[config.mk]
export PLATFORM = ihp-sg13g2
export DESIGN_NAME = cpu_sequencer
export DESIGN_NICKNAME = d
export VERILOG_FILES = /design/src/rtl/cpu_sequencer.sv
export SDC_FILE = /design/constraint.sdc
export NUM_CORES = 1
export LEC_CHECK = 0
export BUFFER_PORTS_ARGS = -buffer_cell sg13g2_buf_2
export CORE_MARGIN = 25
export CORE_UTILIZATION = 57
export DETAILED_ROUTE_END_ITERATION = 7
export GPL_ROUTABILITY_DRIVEN = 0
export PLACE_DENSITY = 0.75
export SYNTH_ARGS = -nofsm -noshare
export SYNTH_HDL_FRONTEND = slang
export SYNTH_SLANG_ARGS = --single-unit
export TNS_END_PERCENT = 1
[constraint.sdc]
create_clock -name CLK -period 3.9 [get_ports CLK]
set_input_delay 0.195 -clock CLK [delete_from_list [all_inputs] [get_ports CLK]]
set_output_delay 0.195 -clock CLK [all_outputs]
set_load 0.02 [all_outputs]
[src/rtl/cpu_sequencer.sv]
// Fetch/decode/execute controller for the mini CPU. Owns PC, IR, the accumulator and the
// compare flags, and drives the single request/ready port of the shared word memory.
module cpu_sequencer #(
    parameter int unsigned START_PC = 100,
    parameter int unsigned ADDR_W   = 8,
    parameter int unsigned DATA_W   = 16
) (
    input  logic              CLK,
    input  logic              RST,
    input  logic              START,
    output logic [ADDR_W-1:0] MEM_ADDR,
    output logic              MEM_RD,
    output logic              MEM_WR,
    output logic [DATA_W-1:0] MEM_WDATA,
    input  logic [DATA_W-1:0] MEM_RDATA,
    input  logic              MEM_READY,
    output logic [DATA_W-1:0] AR,
    output logic [ADDR_W-1:0] PC,
    output logic              GREAT,
    output logic              EQUAL,
    output logic              LESS,
    output logic              BUSY,
    output logic              HALTED,
    output logic              ERROR
);

    typedef enum logic [2:0] {
        StIdle,
        StFetch,
        StDecode,
        StOperand,
        StExecute,
        StWrite
    } state_e;

    localparam logic [3:0] ClsHalt = 4'h0;
    localparam logic [3:0] ClsOps  = 4'h1;

    localparam logic [3:0] OpLoad  = 4'h0;
    localparam logic [3:0] OpAdd   = 4'h1;
    localparam logic [3:0] OpSub   = 4'h2;
    localparam logic [3:0] OpMul   = 4'h3;
    localparam logic [3:0] OpShl   = 4'h4;
    localparam logic [3:0] OpShr   = 4'h5;
    localparam logic [3:0] OpInc   = 4'h6;
    localparam logic [3:0] OpDec   = 4'h7;
    localparam logic [3:0] OpCmp   = 4'h8;
    localparam logic [3:0] OpStore = 4'hF;

    state_e            state_q, state_d;
    logic [ADDR_W-1:0] pc_q, pc_d;
    logic [DATA_W-1:0] ir_q, ir_d;
    logic [DATA_W-1:0] ar_q, ar_d;
    logic [DATA_W-1:0] opnd_q, opnd_d;
    logic [2:0]        flags_q, flags_d;   // {great, equal, less}
    logic              halted_q, halted_d;
    logic              error_q, error_d;

    logic [3:0]        ir_cls;
    logic [3:0]        ir_op;
    logic [ADDR_W-1:0] ir_addr;

    assign ir_cls  = ir_q[DATA_W-1 -: 4];
    assign ir_op   = ir_q[DATA_W-5 -: 4];
    assign ir_addr = ir_q[ADDR_W-1:0];

    // State and datapath registers; reset drops any pending memory request at once.
    always_ff @(posedge CLK or posedge RST) begin
        if (RST) begin
            state_q  <= StIdle;
            pc_q     <= ADDR_W'(START_PC);
            ir_q     <= '0;
            ar_q     <= '0;
            opnd_q   <= '0;
            flags_q  <= '0;
            halted_q <= 1'b0;
            error_q  <= 1'b0;
        end else begin
            state_q  <= state_d;
            pc_q     <= pc_d;
            ir_q     <= ir_d;
            ar_q     <= ar_d;
            opnd_q   <= opnd_d;
            flags_q  <= flags_d;
            halted_q <= halted_d;
            error_q  <= error_d;
        end
    end

    // Next-state, datapath update and memory-port outputs, all decoded from the current state.
    always_comb begin
        state_d   = state_q;
        pc_d      = pc_q;
        ir_d      = ir_q;
        ar_d      = ar_q;
        opnd_d    = opnd_q;
        flags_d   = flags_q;
        halted_d  = halted_q;
        error_d   = error_q;
        MEM_RD    = 1'b0;
        MEM_WR    = 1'b0;
        MEM_ADDR  = '0;
        MEM_WDATA = '0;

        unique case (state_q)
            StIdle: begin
                if (START) begin
                    state_d  = StFetch;
                    pc_d     = ADDR_W'(START_PC);
                    halted_d = 1'b0;
                    error_d  = 1'b0;
                end
            end
            StFetch: begin
                MEM_RD   = 1'b1;
                MEM_ADDR = pc_q;
                if (MEM_READY) begin
                    ir_d    = MEM_RDATA;
                    pc_d    = pc_q + ADDR_W'(1);
                    state_d = StDecode;
                end
            end
            StDecode: begin
                if (ir_cls == ClsHalt) begin
                    halted_d = 1'b1;
                    state_d  = StIdle;
                end else if (ir_cls != ClsOps || (ir_op >= 4'h9 && ir_op <= 4'hE)) begin
                    error_d = 1'b1;
                    state_d = StIdle;
                end else if (ir_op == OpInc || ir_op == OpDec) begin
                    state_d = StExecute;
                end else if (ir_op == OpStore) begin
                    state_d = StWrite;
                end else begin
                    state_d = StOperand;
                end
            end
            StOperand: begin
                MEM_RD   = 1'b1;
                MEM_ADDR = ir_addr;
                if (MEM_READY) begin
                    opnd_d  = MEM_RDATA;
                    state_d = StExecute;
                end
            end
            StExecute: begin
                unique case (ir_op)
                    OpLoad: ar_d = opnd_q;
                    OpAdd:  ar_d = ar_q + opnd_q;
                    OpSub:  ar_d = ar_q - opnd_q;
                    OpMul:  ar_d = ar_q * opnd_q;
                    OpShl:  ar_d = ar_q << opnd_q[3:0];
                    OpShr:  ar_d = ar_q >> opnd_q[3:0];
                    OpInc:  ar_d = ar_q + DATA_W'(1);
                    OpDec:  ar_d = ar_q - DATA_W'(1);
                    OpCmp: begin
                        if (ar_q > opnd_q) begin
                            flags_d = 3'b100;
                        end else if (ar_q == opnd_q) begin
                            flags_d = 3'b010;
                        end else begin
                            flags_d = 3'b001;
                        end
                    end
                    default: ;
                endcase
                state_d = StFetch;
            end
            StWrite: begin
                MEM_WR    = 1'b1;
                MEM_ADDR  = ir_addr;
                MEM_WDATA = ar_q;
                if (MEM_READY) begin
                    state_d = StFetch;
                end
            end
            default: state_d = StIdle;
        endcase
    end

    assign AR     = ar_q;
    assign PC     = pc_q;
    assign GREAT  = flags_q[2];
    assign EQUAL  = flags_q[1];
    assign LESS   = flags_q[0];
    assign BUSY   = (state_q != StIdle);
    assign HALTED = halted_q;
    assign ERROR  = error_q;

endmodule

==> impl_results.md, run 1 <==
- Pre-Repair DR Iteration Count: 5
- Sequential fraction of the synthesis area: 14.9%
- Final ANT Viol Nets: 0
- Hold Path End: opnd_q[0]
- IO Count: between 70 and 80
- Fillers: roughly 2,100
- IO Port Bufs: 75
- Failing checks: max-fanout violations
- CTS buffer count: 17
- Chip width: 242 um
- Die area: around 59,000 um^2
- Synth cell types: 34
- Site Rows: 50
- Critical-path maximum fanout: 8
- Share of cells above drive strength 1: 5.74%
- Ys flop type: dfrbpq_1
- DP HPWL: roughly 43,000 um
- GR Overflow Total: 0
- Slew Viols, Final: 0
- Register bit total from synthesis: 64
- CTS root buf: buf_8
- CTS tree: built
- Fin Clk Skew: approximately 13 ps
- Clock sinks: 64
- Min-delay src: MEM_RDATA[0]
- Core Box Area: 36,200 um^2
- Worst R2R End: AR[15]
- Antenna diode count: 0
- Worst-Margin Slew: 503 ps
- Crit end category: flip-flop
- Die height: around 240 um
- Via density per instance: 6.91
- Synth area leader: dfrbpq_1
- Fin. Hold Viols: 0
- Routed WL: roughly 52,000 um
- Post-Syn Area: 21,100 um^2
- Syn_nets: 1,826
- Worst R2R Setup Slack: 230 ps
- Post-layout net count: 1,885
- Cells after synthesis: 1,806
- Syn avg cell area: around 12 um^2
- Htree depth: 4
- Residual DRC: 0
- Via count: 12,871
- Worst slack, placed: 240 ps
- Number of antenna violations at the first check in global routing: 0
- Post-DR wirelength/cell: 28.1 um
- Metal2 wire length: 24,800 um
- Hold Path Depth: 3
- CP arrival: 3840 ps
- Tightest Hold Check Type: in2reg
- Post-synth top area share: 14.9%
- FF-to-FF path depth: 20
- Wire length on Metal4: 5120 um
- Detailed Route Iter0 Violations: 1,170
- Initial Util: 58.2%
- Outcome: complete, but fails checks
- Tapcells: 0
- WP data required: approximately 4000 ps
- Crit start category: flip-flop
- First-pass GRT wire length: 80,500 um
- Worst skew pair latency: 300 ps
- Max-cap viol count: 0
- Hold buffers post-CTS: 0
- Setup WS post-layout: about 230 ps
- Portion of the clock cycle consumed by the worst path in the final layout: 94.2%
- Vias in the first global route: 12,031
- Synth cell count leaders: nand2_1, o21ai_1, xnor2_1
- Synth area leaders: dfrbpq_1, xnor2_1, nand2_1
- Largest net degree at the start of global routing: 17
- Top-count cell post-synth: nand2_1
- Headroom to the max-slew limit: roughly four fifths
- Final setup fails: 0
- Routed wl Metal3: between 20,000 and 25,000 um
- Max Buffers Root-to-Sink: 2
- Warning count from the yosys run: 1
- Max-fanout violation count: 1
- Area Overhead vs Synth: 3.42%
- Tmin final: 3670 ps
- F_max: approximately 0.27 GHz
- GRT Total Usage: 11.6%
- Kind of critical path: reg2reg
- R2r startpoint: AR[6]
- Worst-path clk slew: 30 ps
## logic make-up (layout without fill, tap and decap cells)
family	after synthesis	in the layout	share of synthesized area [%]
AOI/OAI and AO/OA	456	456	22.0
buffers and inverters	255	312	10.5
xor gates and xnor gates	264	264	18.2
and+or+nand+nor	698	698	27.6
DFF	64	64	14.9
muxes	69	69	6.80
## registers in the layout (all words and copies together), names as in the netlist
register,count
ir_q,16
AR,16
PC,8
state_q,3
HALTED,1
ERROR,1
flags_q,3
opnd_q,16
## metal layers
layer   global-route usage (%)  vias up  share of wire (%)
Metal1                       -     6265                  -
Metal2                    29.1     5795                 47
Metal3                    17.7      795                 42
Metal4                    1.01       16                9.8
Metal5                   0.101        -               0.41
## cells in the final DEF, fill, tap and decap left out
cell	n
buf_1	158
dfrbpq_1	64
buf_8	1
buf_16	16
o21ai_1	185
a221oi_1	49
nand3b_1	6
nor4_1	8
nor2_1	148
nor2b_1	26
nand2_2	7
xnor2_1	183
or3_1	9
inv_1	57
a21oi_1	136
nor3_1	68
nand2_1	244
nand4_1	21
xor2_1	81
nand2b_1	35
nand3_1	38
buf_2	80
nand2b_2	1
a21o_1	43
and4_1	2
mux4_1	9
and3_1	12
and2_1	42
nor2b_2	1
a21oi_2	1
or2_1	30
mux2_1	60
a22oi_1	42
## metrics by stage
stage / hold WS (ps) / util [%] / area [um^2] / std cells / setup TNS, ps
final: 67.6 / 60.2 / 21800 / 1863 / 0
after global routing: 33.1 / 60.2 / 21800 / 1863 / -65.1
after CTS: 48.3 / 60.0 / 21700 / 1858 / 0
after detailed placement: 302 / 58.0 / 21000 / 1841 / 0
after global placement: 292 / 58.0 / 21000 / 1841 / 0
after floorplan: 282 / - / 21100 / 1806 / 0
## worst max-delay path by stage
| stage | startpoint | to | slack (ps) | cells past startpoint |
|---|---|---|---|---|
| finish | AR[6] | AR[15] | 230 | 20 |
| global route | opnd_q[5] | AR[15] | -50 | 23 |
| CTS | AR[6] | AR[15] | 190 | 19 |
| detailed placement | AR[6] | AR[15] | 240 | 19 |
| global placement | AR[2] | AR[15] | 380 | 20 |
| floorplan | AR[7] | AR[15] | 930 | 22 |
## worst max-delay path: stages, from the launching register on
cell and delay, ps:
dfrbpq_1 290, nand2_2 110, xor2_1 150, xor2_1 180, xnor2_1 220, xnor2_1 310
xnor2_1 220, xnor2_1 200, a221oi_1 180, nand4_1 340, nand2b_1 130, o21ai_1 90
a221oi_1 200, a221oi_1 140, buf_2 140, buf_1 90, o21ai_1 130, and3_1 160
o21ai_1 60, a21o_1 130, a21oi_2 60
## area by class of cell
| type | count | area, um^2 | share of cell area [%] |
|---|---|---|---|
| clock buffers | 17 | 749 | 3.44 |
| inverters | 57 | 310 | 1.42 |
| multi-input cells | 1487 | 15700 | 72.1 |
| flip-flops and latches | 64 | 3140 | 14.4 |
| repair buffers | 238 | 1870 | 8.60 |
## what timing repair did
item,in CTS,in global routing
setup buffers,0,5
setup endpoints to repair,0,3
hold endpoints to repair,0,0
resized for setup,0,1
Power of run 1 is not shown: default switching activity piles up to over one toggle a cycle in this logic, so the estimate is an artifact.
==> run 2: changes to the inputs <==
Clock period 3.9 ns to 3.4 ns, I/O delays scaled along.
==> run 2 against run 1 <==
Compared with the run above:
- the flow still finishes with violations (max-fanout violations)
- hold slack got worse by 4.6 ps
- non-clock buffer count increased by 125
- critical path depth is the same
- global-route usage is 0.16 points higher
- via count up 5.3%
- critical path type unchanged
- largest cell class unchanged
==> impl_results.md, run 2 (synthesis gave the netlist of run 1 again) <==
- Chip width: 242 um
- Worst-path clk slew: 30 ps
- GRT Total Usage: 11.8%
- Largest net degree at the start of global routing: 17
- Core Box Area: 36,200 um^2
- Fillers: 2,020
- RSZ-0062 raised after global routing: true
- Site Rows: 50
- Crit end category: flip-flop
- Tmin final: 3260 ps
- Number of antenna violations at the first check in global routing: 0
- Worst-Margin Slew: around 470 ps
- Post-layout net count: 2,010
- Htree depth: 4
- Residual DRC: 0
- Tapcells: 0
- Area Overhead vs Synth: 9.58%
- Post-DR wirelength/cell: about 27 um
- IO Port Bufs: 75
- CP max stage cell: o21ai_1
- GR Overflow Total: 0
- Via count: 13,553
- Fin Clk Skew: around 14 ps
- Most frequent cells in the layout: buf_1, nand2_1, o21ai_1
- IO Count: 76
- Max Buffers Root-to-Sink: 2
- Clock sinks: 64
- Antenna diode count: 0
- Setup WS post-layout: approximately 140 ps
- Worst slack, placed: -41.8 ps
- Kind of critical path: reg2reg
- Share of cells above drive strength 1: 9.36%
- CP arrival: ~3400 ps
- First-pass GRT wire length: 81,800 um
- Setup TNS: 0 ps
- Hold buffers post-CTS: 0
- Final setup fails: 0
- WP data required: about 3600 ps
- Tightest Hold Check Type: in2reg
- Max-cap viol count: 0
- Final ANT Viol Nets: 0
- CTS root buf: buf_8
- Headroom to the max-slew limit: 81.1%
- Pre-Repair DR Iteration Count: 5
- Via density per instance: 6.82
- Worst skew pair latency: 300 ps
- CTS buffer count: 17
- Crit start category: flip-flop
- Die height: 242 um
- Die area: 58,700 um^2
- Outcome: complete, but fails checks
- FF-to-FF path depth: 20
- Portion of the clock cycle consumed by the worst path in the final layout: between 90% and 100%
- Cell area after layout: 23,100 um^2
- Initial Util: about three fifths
- Fin. Hold Viols: 0
- Max-fanout violation count: 1
- Worst path max stage delay: 280 ps
- Failing checks: max-fanout violations
- Critical-path maximum fanout: 8
- CTS tree: built
- Vias in the first global route: 12,289
- Most common cell after layout, fill and taps aside: buf_1
- DP HPWL: 43,600 um
- Routed WL: 54,600 um
- Slew Viols, Final: 0
- Dpl cell area: about 21,000 um^2
- CP Cell Sequence: buf_4 -> nand2_1 -> o21ai_1 -> xnor2_1 -> xnor2_1 -> xnor2_1 -> xnor2_1 -> a221oi_1 -> nand4_1 -> buf_4 -> nand2b_1 -> o21ai_1 -> a221oi_1 -> a221oi_1 -> buf_2 -> o21ai_1 -> and3_1 -> o21ai_1 -> a21o_1 -> a21oi_2
- F_max: 0.306 GHz
- Detailed Route Iter0 Violations: 1,225
- Hold Path Depth: 3
[run 2: changes by cell type in the layout (fill, tap and decap cells not counted), moves of 10 or more]
cell	before	now
buf_4	0	10
buf_1	158	241
buf_2	80	104
dfrbpq_1	64	54
dfrbpq_2	0	10
[run 2: timing repair]
| action | in CTS | in global routing |
|---|---|---|
| setup endpoints to repair | 2 | 6 |
| setup buffers | 3 | 77 |
| pin swaps | 2 | 81 |
| resized for setup | 2 | 68 |
[run 2: path summary, 6_finish.rpt]
| path | startpoint | end | slack, ps |
|---|---|---|---|
| max | opnd_q[4] | AR[15] | 140 |
| min | MEM_RDATA[0] | opnd_q[0] | 60 |
| max reg2reg | opnd_q[4] | AR[15] | 140 |
| min reg2reg | HALTED | HALTED | 310 |
| max in group asynchronous | RST | flags_q[0] | 2230 |
| min in group asynchronous | RST | ir_q[1] | 250 |
[run 2: metal layers]
metal | GRT usage [%] | up-vias | routed length (um) | part of all wire [%]
Metal1 | - | 6533 | - | -
Metal2 | 29.7 | 6126 | 25600 | 47
Metal3 | 17.7 | 872 | 22600 | 42
Metal4 | 1.22 | 22 | 6230 | 11
Metal5 | 0 | - | 110 | 0.20
[run 2: critical path: cells and delay by family, from the launching register on]
kind            cells  cell delay [ps]
xor+xnor            4              780
simple gates        4              460
compound gates      9             1310
buf+inv             3              380
flops               1              190
[run 2: cell type report]
class                      count  area [um^2]  share of cell area (%)
sequential                    64         3150                    13.7
multi-input combinational   1487        15800                    68.6
clock buffer                  17          749                    3.25
inverter                      57          310                    1.34
timing repair buffer         363         3030                    13.1
[run 2: per-stage QoR]
| step | std cells | util (%) | hold WS (ps) |
|---|---|---|---|
| after floorplan | 1806 | - | 266 |
| after global placement | 1889 | 59.2 | 293 |
| after detailed placement | 1891 | 59.2 | 294 |
| after CTS | 1911 | 61.4 | 45.7 |
| after global routing | 1988 | 63.7 | 30.7 |
| final | 1988 | 63.7 | 63.0 |
Power of run 2 is left out for the same reason.
==> run 3: changes to the inputs <==
Settings changed: SETUP_SLACK_MARGIN from default to 0.5.
==> run 3 against run 2 <==
Compared with the run above:
- the run still ends with max-fanout violations unresolved
- critical endpoint unchanged
- cell count grew 0.15%
- via count is 0.52% lower
- highest routed layer unchanged
- critical path type unchanged
- maximum frequency increased by 4.9%
- critical path depth grew 4
- sequential share of layout area is 0.063 points lower
- register-to-register slack improved by 150 ps
- hold slack worse by 18 ps
==> impl_results.md, run 3 (synthesis gave the netlist of run 1 again) <==
- Detailed Route Iter0 Violations: 1,215
- Via count: 13,482
- Post-layout net count: 2,013
- Headroom to the max-slew limit: 76.5%
- Most frequent cells in the layout: nand2_1, buf_1, o21ai_1
- CP Cell Sequence: nand2_1 -> xor2_1 -> xor2_1 -> xnor2_1 -> buf_8 -> buf_2 -> and3_1 -> o21ai_1 -> and4_1 -> xnor2_1 -> xnor2_1 -> xnor2_1 -> buf_2 -> buf_1 -> a22oi_1 -> o21ai_1 -> buf_2 -> a221oi_1 -> buf_2 -> o21ai_1 -> a21oi_1 -> xor2_1 -> a221oi_1 -> a21oi_2
- F_max: 0.321 GHz
- Worst skew pair latency: 300 ps
- Initial Util: 58.2%
- Via density per instance: 6.77
- CP arrival: 3280 ps
- Cell area after layout: 23,200 um^2
- Crit end category: flip-flop
- Chip width: around 240 um
- Antenna diode count: 0
- Share of cells above drive strength 1: 11.2%
- Failing checks: max-fanout violations
- Residual DRC: 0
- Buf/Inv on CP: 6
- RSZ-0062 raised after global routing: true
- Tightest Hold Check Type: in2reg
- Crit start category: flip-flop
- Worst-Margin Slew: between 500 and 600 ps
- Crit path max-delay family: XOR/XNOR gates
- Vias in the first global route: ~12,000
- Fin. Hold Viols: 0
- Dpl cell area: 21,400 um^2
- Max Buffers Root-to-Sink: 2
- Core Box Area: between 30,000 and 40,000 um^2
- Post-DR wirelength/cell: 27.0 um
- Number of antenna violations at the first check in global routing: 0
- First-pass GRT wire length: 82,000 um
- Worst-path clk slew: 30 ps
- DP HPWL: roughly 43,000 um
- Die height: ~240 um
- Max-fanout violation count: 1
- WP data required: between 3000 and 4000 ps
- CTS tree: built
- Critical-path maximum fanout: 7
- Outcome: complete, but fails checks
- Fin Clk Skew: between 10 and 15 ps
- Largest net degree at the start of global routing: 17
- IO Count: 76
- GRT Total Usage: between 10% and 20%
- Worst path max stage delay: between 200 and 250 ps
- Pre-Repair DR Iteration Count: 5
- Clock sinks: 64
- Htree depth: 4
- Max-cap viol count: 0
- Tmin final: 3110 ps
- Final ANT Viol Nets: 0
- IO Port Bufs: 75
- Site Rows: 50
- Tapcells: 0
- Kind of critical path: reg2reg
- Die area: 58,700 um^2
- CTS root buf: buf_8
- Routed WL: 53,700 um
- CTS buffer count: 17
- GR Overflow Total: 0
- Portion of the clock cycle consumed by the worst path in the final layout: 91.6%
- Most common cell after layout, fill and taps aside: nand2_1
- Fillers: between 2,000 and 2,500
- Area Overhead vs Synth: 10.4%
- Final setup fails: 0
- CP max stage cell: dfrbpq_2
- Slew Viols, Final: 0
-- run 3: cell count changes in the layout (fill, tap and decap cells not counted), sizes merged --
cell / before / now
buf: 380 / 383
-- run 3: timing repair --
item                                    in CTS  in global routing
gates resized for setup                     67                 28
pin swaps                                   68                 49
hold buffers                                 0                  0
endpoints found under the setup margin       7                  7
gates cloned                                 0                  0
setup buffers                               63                 32
-- run 3: path summary, 6_finish.rpt --
check                             start        end  slack (ps)  cells after the start
max                               AR[7]     AR[15]         290                     24
min                        MEM_RDATA[6]  opnd_q[6]          40                      3
max reg2reg                       AR[7]     AR[15]         290                     24
min reg2reg                      HALTED     HALTED         300                      2
max in group asynchronous           RST      AR[8]        2330                      5
min in group asynchronous           RST      PC[1]         210                      2
-- run 3: through the flow --
| step | hold WS [ps] | std cells | utilization (%) | TNS (ps) | setup slack (ps) |
|---|---|---|---|---|---|
| floorplan | 266 | 1806 | - | 0 | 505 |
| global placement | 294 | 1879 | 59.1 | 0 | 21.5 |
| detailed placement | 293 | 1879 | 59.1 | -15.6 | -15.6 |
| CTS | 8.11 | 1959 | 63.2 | 0 | 364 |
| global route | 4.89 | 1991 | 64.2 | 0 | 81.9 |
| finish | 44.9 | 1991 | 64.2 | 0 | 286 |
-- run 3: per-layer routing --
layer | GRT usage (%) | wire [um]
Metal2 | 30.3 | 26300
Metal3 | 17.4 | 22100
Metal4 | 1.06 | 5270
Metal5 | 0 | 126
-- run 3: layout make-up --
class	count	area [um^2]	area share (%)
multi-input combinational	1487	15900	68.3
clock buffer	17	749	3.22
sequential	64	3160	13.6
timing repair buffer	366	3150	13.5
inverter	57	310	1.33
-- run 3: tightest hold or removal path: stages --
cell and delay (ps):
buf_2 60, nand2_1 30, o21ai_1 40
Power of run 3 is left out for the same reason.
